File: src/rtl/mips_pkg.sv
// Shared types and constants for the MIPS pipeline front end.
package mips_pkg;

    localparam int          WORD_W    = 32;
    localparam logic [31:0] INSTR_NOP = 32'h0000_0000;
    localparam logic [31:0] PC_STEP   = 32'd4;

    typedef struct packed {
        logic [WORD_W-1:0] instr;
        logic [WORD_W-1:0] pc4;
    } fetch_entry_t;

endpackage

File: src/rtl/fetch_fifo.sv
// Two-entry fetch buffer between IF and ID; flush clears pointers and count
// but leaves storage untouched (the empty head is masked by the caller).
module fetch_fifo
    import mips_pkg::*;
(
    input  logic         clk,
    input  logic         rst,
    input  logic         push,
    input  logic         pop,
    input  logic         flush,
    input  fetch_entry_t wr_data,
    output fetch_entry_t rd_data,
    output logic [1:0]   count
);

    fetch_entry_t mem_q [2];
    fetch_entry_t mem_d [2];
    logic         wr_ptr_q, wr_ptr_d;
    logic         rd_ptr_q, rd_ptr_d;
    logic [1:0]   count_q, count_d;
    logic         do_push, do_pop;

    always_comb begin
        do_pop   = pop && (count_q != 2'd0);
        do_push  = push && ((count_q != 2'd2) || do_pop);
        mem_d    = mem_q;
        wr_ptr_d = wr_ptr_q;
        rd_ptr_d = rd_ptr_q;
        count_d  = count_q;
        if (flush) begin
            wr_ptr_d = 1'b0;
            rd_ptr_d = 1'b0;
            count_d  = 2'd0;
        end else begin
            if (do_push) begin
                mem_d[wr_ptr_q] = wr_data;
                wr_ptr_d        = ~wr_ptr_q;
            end
            if (do_pop) begin
                rd_ptr_d = ~rd_ptr_q;
            end
            case ({do_push, do_pop})
                2'b10:   count_d = count_q + 2'd1;
                2'b01:   count_d = count_q - 2'd1;
                default: count_d = count_q;
            endcase
        end
    end

    always_ff @(posedge clk or posedge rst) begin
        if (rst) begin
            mem_q[0] <= '0;
            mem_q[1] <= '0;
            wr_ptr_q <= 1'b0;
            rd_ptr_q <= 1'b0;
            count_q  <= 2'd0;
        end else begin
            mem_q    <= mem_d;
            wr_ptr_q <= wr_ptr_d;
            rd_ptr_q <= rd_ptr_d;
            count_q  <= count_d;
        end
    end

    assign rd_data = mem_q[rd_ptr_q];
    assign count   = count_q;

endmodule

File: src/rtl/fetch_stage.sv
// IF stage: PC register, imem access and a 2-entry buffer towards decode.
// Optional performance counters are built when FETCH_PERF_EN is defined.
module fetch_stage
    import mips_pkg::*;
#(
    parameter logic [WORD_W-1:0] RESET_PC   = 32'h0000_0000,
    parameter int                FIFO_DEPTH = 2
) (
    input  logic              clk,
    input  logic              rst,
    output logic [WORD_W-1:0] imem_addr,
    input  logic [WORD_W-1:0] imem_rdata,
    output logic              imem_en,
    input  logic              br_taken,
    input  logic [WORD_W-1:0] br_target,
    output logic              id_valid,
    input  logic              id_ready,
    output logic [WORD_W-1:0] id_instr,
    output logic [WORD_W-1:0] id_pc4,
    output logic [WORD_W-1:0] perf_fetched,
    output logic [WORD_W-1:0] perf_stalls,
    output logic [WORD_W-1:0] perf_flushes
);

    logic [WORD_W-1:0] pc_q, pc_d;
    logic              push, pop;
    logic [1:0]        count;
    fetch_entry_t      head, wr_entry;

    // A redirect suppresses the fetch at the old PC; a pop frees a slot in the same cycle.
    always_comb begin
        pop      = id_valid && id_ready;
        push     = !br_taken && ((count < 2'(FIFO_DEPTH)) || pop);
        wr_entry = '{instr: imem_rdata, pc4: pc_q + PC_STEP};
        pc_d     = pc_q;
        if (br_taken) begin
            pc_d = {br_target[WORD_W-1:2], 2'b00};
        end else if (push) begin
            pc_d = pc_q + PC_STEP;
        end
    end

    always_ff @(posedge clk or posedge rst) begin
        if (rst) begin
            pc_q <= RESET_PC;
        end else begin
            pc_q <= pc_d;
        end
    end

    fetch_fifo u_fifo (
        .clk     (clk),
        .rst     (rst),
        .push    (push),
        .pop     (pop),
        .flush   (br_taken),
        .wr_data (wr_entry),
        .rd_data (head),
        .count   (count)
    );

    assign imem_addr = pc_q;
    assign imem_en   = push;
    assign id_valid  = (count != 2'd0);
    assign id_instr  = id_valid ? head.instr : INSTR_NOP;
    assign id_pc4    = id_valid ? head.pc4 : '0;

`ifdef FETCH_PERF_EN
    logic [WORD_W-1:0] fetched_q, fetched_d;
    logic [WORD_W-1:0] stalls_q, stalls_d;
    logic [WORD_W-1:0] flushes_q, flushes_d;

    always_comb begin
        fetched_d = fetched_q + WORD_W'(push);
        stalls_d  = stalls_q + WORD_W'(id_valid && !id_ready);
        flushes_d = flushes_q + WORD_W'(br_taken);
    end

    always_ff @(posedge clk or posedge rst) begin
        if (rst) begin
            fetched_q <= '0;
            stalls_q  <= '0;
            flushes_q <= '0;
        end else begin
            fetched_q <= fetched_d;
            stalls_q  <= stalls_d;
            flushes_q <= flushes_d;
        end
    end

    assign perf_fetched = fetched_q;
    assign perf_stalls  = stalls_q;
    assign perf_flushes = flushes_q;
`else
    assign perf_fetched = '0;
    assign perf_stalls  = '0;
    assign perf_flushes = '0;
`endif

endmodule
File: config.mk
export PLATFORM = asap7
export DESIGN_NAME = fetch_stage
export DESIGN_NICKNAME = d
export VERILOG_FILES = /design/src/rtl/mips_pkg.sv /design/src/rtl/fetch_fifo.sv /design/src/rtl/fetch_stage.sv
export SDC_FILE = /design/constraint.sdc
export NUM_CORES = 1
export LEC_CHECK = 0
export ABC_CLOCK_PERIOD_IN_PS = 940
export BUFFER_PORTS_ARGS = -buffer_cell BUFx2_ASAP7_75t_R
export CORE_ASPECT_RATIO = 0.75
export CORE_MARGIN = 1
export CORE_UTILIZATION = 44
export CORNER = TC
export CTS_CLUSTER_DIAMETER = 30
export DETAILED_ROUTE_END_ITERATION = 8
export PLACE_DENSITY_LB_ADDON = 0.15
export SETUP_SLACK_MARGIN = 20.0
export SLEW_MARGIN = 20
export SYNTH_ARGS = -nofsm -noshare
export SYNTH_HDL_FRONTEND = slang
export SYNTH_SLANG_ARGS = --single-unit
File: constraint.sdc
# times in ps, capacitances in fF
create_clock -name clk -period 940 [get_ports clk]
set_clock_uncertainty 15 [all_clocks]
set_input_delay 141 -clock clk [delete_from_list [all_inputs] [get_ports clk]]
set_output_delay 141 -clock clk [all_outputs]
set_load 2 [all_outputs]
Word level (Yosys, flattened, before mapping)
Index checks and enable logic that the tools add are counted.
{ "word_totals": {"reg_bits": 164, "inputBits": 68, "output_inout_bits": 194, "word_cells": 53} }
{ "classes": {"addsub": 3, "n_lt_le_gt_ge": 4, "n_eq_ne": 3, "n_mux": 16, "bitwise_logic": 5, "n_reduce_logical": 14} }
{ "ops": {"columns": ["cell", "count"], "rows": [
  ["$mux W64", 4],
  ["$bwmux W128", 1],
  ["$mux W32", 4],
  ["$demux W64 S1", 1],
  ["$add A32 B3 Y32 const B", 1],
  ["$reduce_bool A2 Y1", 4],
  ["$logic_and A1 B1 Y1", 5],
  ["$ge A2 B2 Y1 const B", 2],
  ["$mux W1", 4],
  ["$not A1 Y2", 2],
  ["$pmux W2 S2", 1],
  ["$not A1 Y1", 3],
  ["$reduce_bool A3 Y1", 1],
  ["$add A2 B1 Y2 const B", 1],
  ["$eq A2 B1 Y1 const B", 1],
  ["$eq A2 B2 Y1 const B", 1],
  ["$logic_or A1 B1 Y1", 2],
  ["$lt A2 B1 Y1 const B", 1],
  ["$lt A2 B2 Y1 const B", 1],
  ["$mux W2", 1],
  ["$ne A2 B2 Y1 const B", 1],
  ["$reduce_and A2 Y1", 1],
  ["$sub A2 B1 Y2 const B", 1],
  ["$logic_not A1 Y1", 1]
]} }

Longest topological paths before layout
Gate-level depths: netlist (run 1).
{ "depth": {"ltp_word": 8, "ltp_mapped": 7, "mapped_depth_nobuf": 4} }

By module
From an unflattened synthesis (run 1), not the netlist that was laid out.
{ "unflattened": {"hier_cells": 1155, "hier_area_um2": 148.177} }
{ "modules_own_cells": {"columns": ["mod", "instances", "cells_per_inst", "area_each_um2", "seq_area_each_um2"], "rows": [
  ["fetch_fifo", 1, 733, 100.981, 50.039],
  ["fetch_stage", 1, 422, 47.195, 11.372]
]} }

Least setup slack after synthesis (run 1)
OpenSTA, ideal clock, no wires.
{ "synth_timing": {"kind": "input to output", "start": "input port id_ready", "end": "output port imem_en", "arrival_ps": 241.7, "required_time_ps": 784.0, "setup_slack_ps": 542.3, "cell_stages": 4, "path_buffers": 2, "cell_sequence": "OR2x2 BUFx2 AND2x2 BUFx2"} }
{ "synth_between": {"elab_chain_len": 3} }
{ "synth_rtl": {"columns": ["element", "line_no", "text"], "rows": [
  ["from (decl)", "fetch_stage.sv:17", "input logic id_ready,"],
  ["$logic_and A1 B1 Y1", "fetch_stage.sv:32", "pop = id_valid && id_ready;"],
  ["$logic_or A1 B1 Y1", "fetch_stage.sv:33", "push = !br_taken && ((count < 2'(FIFO_DEPTH)) || pop);"],
  ["$logic_and A1 B1 Y1", "fetch_stage.sv:33", null],
  ["to (decl)", "fetch_stage.sv:13", "output logic imem_en,"]
]} }
No other way between the ends.

Worst setup path in the final report (run 1)
{ "layout_timing": {"start": "input port br_taken", "end": "output port imem_en"} }
{ "layout_between": {"elab_chain_len": 2} }
{ "layout_rtl": {"columns": ["element", "line_no", "text"], "rows": [
  ["from (decl)", "fetch_stage.sv:14", "input logic br_taken,"],
  ["$logic_not A1 Y1", "fetch_stage.sv:33", null],
  ["$logic_and A1 B1 Y1", "fetch_stage.sv:33", null]
]} }
No other way between the ends.

==> flow_summary.toml, run 1 <==
[die]
io_pins = 262
initial_core_util = 0.4475
dieArea_um2 = 402.3
fp.dieH_um = 17.62
fp.dieW_um = 22.83
row_count = 57
core_um2 = 320.0

[cts]
clkTransAtPathRegs_ps = 17
h-tree-depth = 4
numCtsBuffers = 17
ctsHoldBuffers = 0
cts_resized = 0
cts_tree = "done"
cts_root_buf = "BUFx4"
postCtsSetupRepairBufs = 0
cts_buffer_depth = 2
cts.sinks = 158
clk_latency_ps = 87

[sta]
finalWorstPathRequiredPeriod_ps = 597.2
hold_slack_ps = 44.00
slew_viol_final = 0
setup_viol = 0
worst_pin_slew_ps = 204.6
fin_tns_setup_ps = 0
final_hold_viol_count = 0
period_share = 0.6353
rsz0062_at_grt = "no"
fmax_mhz = 1675
relSlewSlack = 0.3606

[layout]
register_area_um2 = 59.89
fill_cells = 1758
design_area_um2 = 163.4
multi_input_area_um2 = 65.61
drive_above_1_share = 0.3818
nets = 1375
num_antenna_cells = 0
syn_to_final_growth_pct = 14.08

[detailed_routing]
num_vias = 10240
wire_per_inst_um = 2.332
dr.pass1.iters = 3
drc = 0
wl_um = 3344
routed_via_density = 7.139
ant_nets = 0
drt_iter0_drc = 252

[synthesis]
synth-simple-area-share = 0.1934
ys_seq_elements = 158
synth_cells = 1039
yosysWarnings = 1
synth-seq-area-share = 0.4183
synthAdderAreaFrac = 0
synth_cell_types = 33
netlist_area_um2 = 143.2
syn_area_per_cell_um2 = 0.1378
synth_compound_area_frac = 0.2514
synth_comb_area_leader = "compound AO/OA/AOI/OAI gates"
synthXorXnorAreaFrac = 0.01344

[critical_path]
critical_path_arrival_ps = 441
path_max_fanout = 40
crit_type = "in2out"
worst_path_most_repeated_cell = "BUFx2"
critPathCaptureType = "primary output"
required_ps = 784
path_cells = "BUFx2 > INVx1 > AND2x2 > BUFx2"
startpoint_type = "input port"
slowest_delay_ps = 109
cp_slowest_cell = "INVx1"

[global_routing]
overflow = 0
grt_max_degree = 115
grt_use_total = 0.09960
grt_pass1_vias = 9067
grt_pass1_wl_um = 5065

[power_and_ir_drop]
vdd_ir_drop_max_mv = 1.353
p_leak_nw = 103.1
power.density_nw_per_um2 = 3887

[place]
placed_area_um2 = 157.3
dp_hpwl_um = 2334
io_buffer_count = 159
place_congestion = 0.5440

[flow_run]
drv_cap = 0

[worst_hold_path]
hold_path.class = "reg2reg"

[run_status]
outcome = "complete, no violations"
==> synth_stat cells <==
library cell | number | area [um^2]
OA221x2 | 1 | 0.2333
AO32x1 | 1 | 0.1166
XNOR2x2 | 12 | 1.925
AO211x2 | 6 | 1.400
INVx1 | 103 | 4.505
OA211x2 | 76 | 8.865
AND5x1 | 2 | 0.2333
BUFx3 | 3 | 0.2624
NOR2x1 | 20 | 1.750
OAI21x1 | 11 | 1.283
AOI22x1 | 1 | 0.1458
NOR3x1 | 9 | 1.443
OR2x2 | 45 | 3.937
AND2x2 | 33 | 2.887
NAND2x1 | 117 | 10.24
DFFASRHQNx1 | 158 | 59.89
AOI221x1 | 2 | 0.4082
AND4x1 | 1 | 0.1021
AO22x1 | 28 | 3.674
AO21x1 | 27 | 2.362
OA31x2 | 5 | 1.094
AO31x2 | 27 | 6.299
BUFx2 | 176 | 12.83
OR4x1 | 15 | 1.531
AO221x1 | 1 | 0.1458
TIEHIx1 | 1 | 0.04374
OR3x1 | 33 | 2.887
AND3x1 | 20 | 1.750
OA21x2 | 92 | 9.390
AOI21x1 | 2 | 0.2333
TIELOx1 | 1 | 0.04374
AO222x2 | 2 | 0.3499
OR5x1 | 8 | 0.9331
==> metal layers <==
| layer | up-vias | track usage | wire length [um] |
|---|---|---|---|
| M1 | 3687 | - | - |
| M2 | 5682 | 0.2594 | 1427 |
| M3 | 705 | 0.1708 | 1410 |
| M4 | 164 | 0.03828 | 378 |
| M5 | 0 | 0.02453 | 128 |
| M6 | 0 | 0 | 0 |
| M7 | - | 0 | 0 |
==> cell usage in the layout, fill, tap and decap left out, types with 28 or more instances in the layout <==
master	n
AND2x2	33
DFFASRHQNx1	158
OR3x1	33
AO22x1	28
NAND2x1	117
TIELOx1	100
OR2x2	45
BUFx2	159
TIEHIx1	158
OA211x2	76
OA21x2	92
INVx1	102
==> area by class of cell <==
type                    instances  share of cell area
flip-flops and latches        158              0.3667
inverters                     103             0.02785
repair buffers                172             0.07899
clock buffers                  20             0.02419
multi-input cells             597              0.4016
clock inverters                12             0.01125
tie cells                     258             0.06908
well taps                     114             0.02035
==> sequential cells by signal, indices dropped and copies added (netlist names) <==
name             cells
u_fifo.mem_q       124
imem_addr           30
u_fifo.count         2
u_fifo.rd_ptr_q      1
u_fifo.wr_ptr_q      1
==> power by group <==
| part | leakage [nW] | total, mW | internal [mW] | switching (mW) |
|---|---|---|---|---|
| combinational | 67.4 | 0.202 | 0.100 | 0.102 |
| clock | 7.37 | 0.181 | 0.0943 | 0.0862 |
| sequential | 28.3 | 0.252 | 0.225 | 0.0271 |
| total | 103 | 0.635 | 0.419 | 0.216 |
==> path summary, 6_finish.rpt <==
path                                           to        startpoint  cells past startpoint  slack, ps
worst max-delay path                      imem_en          br_taken                      4        343
worst min-delay path             u_fifo.mem_q[67]  u_fifo.mem_q[67]                      1         44
worst max register to register   u_fifo.mem_q[54]   u_fifo.count[1]                      5        516
worst min register to register   u_fifo.mem_q[67]  u_fifo.mem_q[67]                      1         44
max in group asynchronous            imem_addr[7]               rst                      3        690
min in group asynchronous       u_fifo.mem_q[100]               rst                      2         56
==> critical path: cells and delay by family <==
| family | cells | cell delay (ps) |
|---|---|---|
| buffers and inverters | 3 | 211 |
| and+or+nand+nor | 1 | 83 |
==> through the flow <==
| step | total power [mW] | setup WS [ps] | instances | util |
|---|---|---|---|---|
| after floorplan | 0.4237 | 354.7 | 1295 | - |
| after global placement | 0.4569 | 339.2 | 1400 | 0.4915 |
| after detailed placement | 0.4582 | 340.6 | 1400 | 0.4915 |
| after CTS | 0.6381 | 339.8 | 1432 | 0.5096 |
| after global routing | 0.6572 | 325.8 | 1434 | 0.5105 |
| final | 0.6350 | 342.8 | 1434 | 0.5105 |
==> kinds of logic (layout without fill, tap and decap cells) <==
group                     count (synthesis)  in the layout
and+or+nand+nor                         303            303
buffers and inverters                   282            307
AOI/OAI and AO/OA                       282            282
xor gates and xnor gates                 12             12
DFF                                     158            158
other                                     2            258
No activity file was read; power rests on OpenSTA's default activity.
==> run 2, diff against run 1 <==
--- a/config.mk
+++ b/config.mk
@@ -5,7 +5,7 @@
 export SDC_FILE = /design/constraint.sdc
 export NUM_CORES = 1
 export LEC_CHECK = 0
-export ABC_CLOCK_PERIOD_IN_PS = 940
+export ABC_CLOCK_PERIOD_IN_PS = 497
 export BUFFER_PORTS_ARGS = -buffer_cell BUFx2_ASAP7_75t_R
 export CORE_ASPECT_RATIO = 0.75
 export CORE_MARGIN = 1
==> constraint.sdc (replaced) <==
# times in ps, capacitances in fF
create_clock -name clk -period 497 [get_ports clk]
set_clock_uncertainty 15 [all_clocks]
set_input_delay 74.55 -clock clk [delete_from_list [all_inputs] [get_ports clk]]
set_output_delay 74.55 -clock clk [all_outputs]
set_load 2 [all_outputs]
==> flow_summary.toml, run 2 (same netlist as run 1, synthesis figures left out) <==
[run_status]
outcome = "complete, no violations"

[sta]
period_share = 0.8922
final_hold_viol_count = 0
fin_tns_setup_ps = 0
finalWorstPathRequiredPeriod_ps = 443.4
rsz0062_at_grt = "no"
fmax_mhz = 2255
slew_viol_final = 0
relSlewSlack = 0.4702
setup_viol = 0
worst_pin_slew_ps = 169.5
setup_slack_ps = 53.57

[global_routing]
grt_pass1_wl_um = 5156
grt_pass1_vias = 9418
overflow = 0
grt_max_degree = 77
grt_use_total = 0.1014

[layout]
nets = 1417
layout_common_cells = "BUFx2 (199), DFFASRHQNx1 (158), TIEHIx1 (158)"
final_cells = 1476
regMostFlops = "u_fifo.mem_q"
finish.utilization = 0.5199
syn_to_final_growth_pct = 16.17
drive_above_1_share = 0.4009
num_antenna_cells = 0
largest_reg_flops = 124
final_common_cell = "BUFx2"
design_area_um2 = 166.3

[detailed_routing]
wire_per_inst_um = 2.297
num_vias = 10450
routed_via_density = 7.077
wl_um = 3391
drt_iter0_drc = 260
dr.pass1.iters = 4
ant_nets = 0
drc = 0
m2_length_um = 1420
wl_m3_um = 1466
dr_wl_m4_um = 371

[critical_path]
path_max_fanout = 51
setup.worst_path.start = "u_fifo.count[1]"
r2r_start = "imem_addr[2]"
critPathCaptureType = "primary output"
slowest_delay_ps = 79
crit_type = "reg2out"
cp_slowest_cell = "DFFASRHQNx1"
worst-path-buf-inv = 2
startpoint_type = "flip-flop"
rr_endpoint = "u_fifo.mem_q[82]"
path_cells = "NAND2x1 > BUFx6f > OA211x2 > BUFx2"
r2r_slack_ps = 113
required_ps = 407
path_depth = 4
cpLargestDelayFamily = "flip-flops"
critical_path_arrival_ps = 354
r2r_cells = 5

[place]
pre_cts_slack_ps = 123.1
dp_cells = 1405
dp_hpwl_um = 2365
place_congestion = 0.5570
placed_area_um2 = 158.2
io_buffer_count = 159

[cts]
postCtsSetupRepairBufs = 0
ctsHoldBuffers = 35
cts_tree = "done"
cts_buffer_depth = 2
clk_latency_ps = 86
cts_resized = 0
clkTransAtPathRegs_ps = 17
cts_root_buf = "BUFx4"
numCtsBuffers = 17
cts.sinks = 158
h-tree-depth = 4

[power_and_ir_drop]
vdd_ir_drop_max_mv = 2.424
power.density_nw_per_um2 = 7243
p_leak_nw = 106.6

[die]
core_um2 = 320.0
fp.dieH_um = 17.62
initial_core_util = 0.4475
fp.dieW_um = 22.83
dieArea_um2 = 402.3
io_pins = 262
row_count = 57

[flow_run]
drv_cap = 0

[worst_hold_path]
hold_path.class = "in2reg"
hold_end = "imem_addr[31]"
min_path_cells = 3
worstHoldStart = "br_target[31]"
## run 2: routing by layer
| metal | up-vias | global-route usage | part of all wire |
|---|---|---|---|
| M7 | - | 0 | 0 |
| M4 | 148 | 0.03685 | 0.11 |
| M2 | 5827 | 0.2569 | 0.42 |
| M6 | 0 | 0 | 0 |
| M3 | 700 | 0.1805 | 0.43 |
| M1 | 3771 | - | - |
| M5 | 0 | 0.02658 | 0.039 |
## run 2: where the power goes
group	total [mW]	internal [mW]	switching, mW
registers	0.477	0.426	0.0509
clock network	0.339	0.182	0.157
logic	0.389	0.194	0.195
total	1.20	0.801	0.403
## run 2: cell type report
class,count,area [um^2]
clock buffer,22,4.170
sequential,158,59.89
clock inverter,10,1.152
tie,258,11.28
fill,1791,153.6
inverter,103,4.549
multi-input combinational,597,65.61
timing repair buffer,214,16.36
tap,114,3.324
## run 2: per-stage QoR
stage               power, mW  hold slack, ps
CTS                     1.210          0.3283
finish                  1.205           6.249
global route            1.247           1.197
global placement       0.8665           43.75
detailed placement     0.8689           45.82
floorplan              0.7998           41.76
## run 2: worst register-to-register path, stage delays in order (launching register included)
cell and delay (ps):
DFFASRHQNx1 88, OR5x1 72, OR4x1 44, BUFx3 46, OAI21x1 71, AO31x2 28
## run 2: worst max-delay path by stage
stage                        end  slack [ps]
3_3_place_gp   u_fifo.mem_q[114]         123
2_1_floorplan   u_fifo.mem_q[15]         179
4_1_cts               id_pc4[15]          51
3_5_place_dp   u_fifo.mem_q[109]         123
6_report             id_instr[7]          54
5_1_grt              id_instr[7]          36
==> run 3, diff against run 2 <==
--- a/config.mk
+++ b/config.mk
@@ -6,7 +6,7 @@
 export NUM_CORES = 1
 export LEC_CHECK = 0
 export ABC_CLOCK_PERIOD_IN_PS = 497
-export BUFFER_PORTS_ARGS = -buffer_cell BUFx2_ASAP7_75t_R
+export BUFFER_PORTS_ARGS = -buffer_cell BUFx4_ASAP7_75t_R
 export CORE_ASPECT_RATIO = 0.75
 export CORE_MARGIN = 1
 export CORE_UTILIZATION = 44
==> flow_summary.toml, run 3 (same netlist as run 1, synthesis figures left out) <==
[run_status]
outcome = "complete, no violations"

[global_routing]
grt_pass1_wl_um = 5029
grt_pass1_vias = 9143
overflow = 0
grt_use_total = 0.09960
grt_max_degree = 107

[power_and_ir_drop]
report.power.total_mw = 1.223
vdd_ir_drop_max_mv = 2.921
p_leak_nw = 115.2
power.density_nw_per_um2 = 7192

[sta]
final_hold_viol_count = 0
slew_viol_final = 0
rsz0062_at_grt = "no"
setup_slack_ps = 62.35
period_share = 0.8746
relSlewSlack = 0.3767
finalWorstPathRequiredPeriod_ps = 434.7
setup_viol = 0
worst_pin_slew_ps = 199.5
fin_tns_setup_ps = 0
fmax_mhz = 2301

[critical_path]
required_ps = 407
path_max_fanout = 22
cp_slowest_cell = "DFFASRHQNx1"
startpoint_type = "flip-flop"
path_cells = "OR2x2 > BUFx3 > AND2x2 > BUFx4"
critPathCaptureType = "primary output"
slowest_delay_ps = 78
crit_type = "reg2out"
r2r_slack_ps = 118
critical_path_arrival_ps = 345

[die]
dieArea_um2 = 402.3
fp.dieW_um = 22.83
fp.dieH_um = 17.62
io_pins = 262
row_count = 57
initial_core_util = 0.4475
core_um2 = 320.0

[cts]
clk_latency_ps = 86
cts.sinks = 158
cts_root_buf = "BUFx4"
cts_resized = 0
numCtsBuffers = 17
cts_tree = "done"
h-tree-depth = 4
cts_buffer_depth = 2
clkTransAtPathRegs_ps = 17

[detailed_routing]
wire_per_inst_um = 2.291
drt_iter0_drc = 164
routed_via_density = 7.058
m2_length_um = 1383
wl_m3_um = 1422
dr_wl_m4_um = 395
dr.pass1.iters = 4
wl_um = 3345
ant_nets = 0
drc = 0
num_vias = 10300

[flow_run]
drv_cap = 0

[layout]
syn_to_final_growth_pct = 18.77
drive_above_1_share = 0.3938
regMostFlops = "u_fifo.mem_q"
largest_reg_flops = 124
nets = 1401
num_antenna_cells = 0
layout_common_cells = "BUFx4 (160), DFFASRHQNx1 (158), TIEHIx1 (158)"
final_common_cell = "BUFx4"

[worst_hold_path]
hold_path.class = "in2reg"

[place]
dp_hpwl_um = 2375
io_buffer_count = 159
place_congestion = 0.5579
pre_cts_slack_ps = 117.9
-- run 3: changes by cell type in the layout (fill, tap and decap cells not counted), moves of 2 or more --
cell,delta
BUFx2,-177
BUFx24,+2
BUFx3,+5
BUFx4,+159
BUFx6f,-3
INVx3,+2
-- run 3: area by class of cell --
type	instances	area (um^2)
Sequential cell	158	59.89
Fill cell	1725	149.9
Clock inverter	8	0.6707
Tie cell	258	11.28
Clock buffer	24	4.316
Timing Repair Buffer	198	20.41
Tap cell	114	3.324
Inverter	103	4.549
Multi-Input combinational cell	597	65.61
-- run 3: stage by stage --
stage,hold WS [ps],area (um^2),utilization,std cells
CTS,1.091,167.9,0.5249,1441
global placement,43.91,162.8,0.5089,1407
detailed placement,45.83,162.8,0.5089,1407
finish,6.066,170.1,0.5315,1460
global route,0.2956,170.1,0.5315,1460
floorplan,41.76,154.4,-,1295
-- run 3: routing by layer --
layer | vias up | GRT usage | part of all wire
M7 | - | 0 | 0
M6 | 0 | 0 | 0
M5 | 0 | 0.02843 | 0.043
M4 | 148 | 0.03856 | 0.12
M3 | 703 | 0.1724 | 0.43
M2 | 5714 | 0.2539 | 0.41
M1 | 3739 | - | -
-- run 3: path summary, 6_finish.rpt --
check                                    end  cells past startpoint              from
setup / recovery                     imem_en                      4   u_fifo.count[1]
hold / removal             u_fifo.mem_q[115]                      2    imem_rdata[19]
setup reg to reg            u_fifo.mem_q[82]                      5      imem_addr[2]
hold reg to reg             u_fifo.mem_q[67]                      1  u_fifo.mem_q[67]
max in group asynchronous   u_fifo.mem_q[59]                      4               rst
min in group asynchronous   u_fifo.mem_q[67]                      3               rst
-- run 3: report_power, final --
part / switching (mW) / total [mW] / leakage (nW) / internal, mW
registers: 0.0508 / 0.477 / 28.3 / 0.426
clock network: 0.148 / 0.330 / 7.03 / 0.182
logic: 0.195 / 0.417 / 79.8 / 0.222
total: 0.394 / 1.22 / 115 / 0.829
-- run 3: timing repair --
action,CTS,global route
endpoints found under the hold margin,2,17
setup buffers,0,0
hold buffers,2,17
-- run 3: worst max-delay path, delay by kind of cell (launching register included) --
kind | cells | cell delay (ps)
and+or+nand+nor | 2 | 96
buffers and inverters | 2 | 79
DFF | 1 | 78
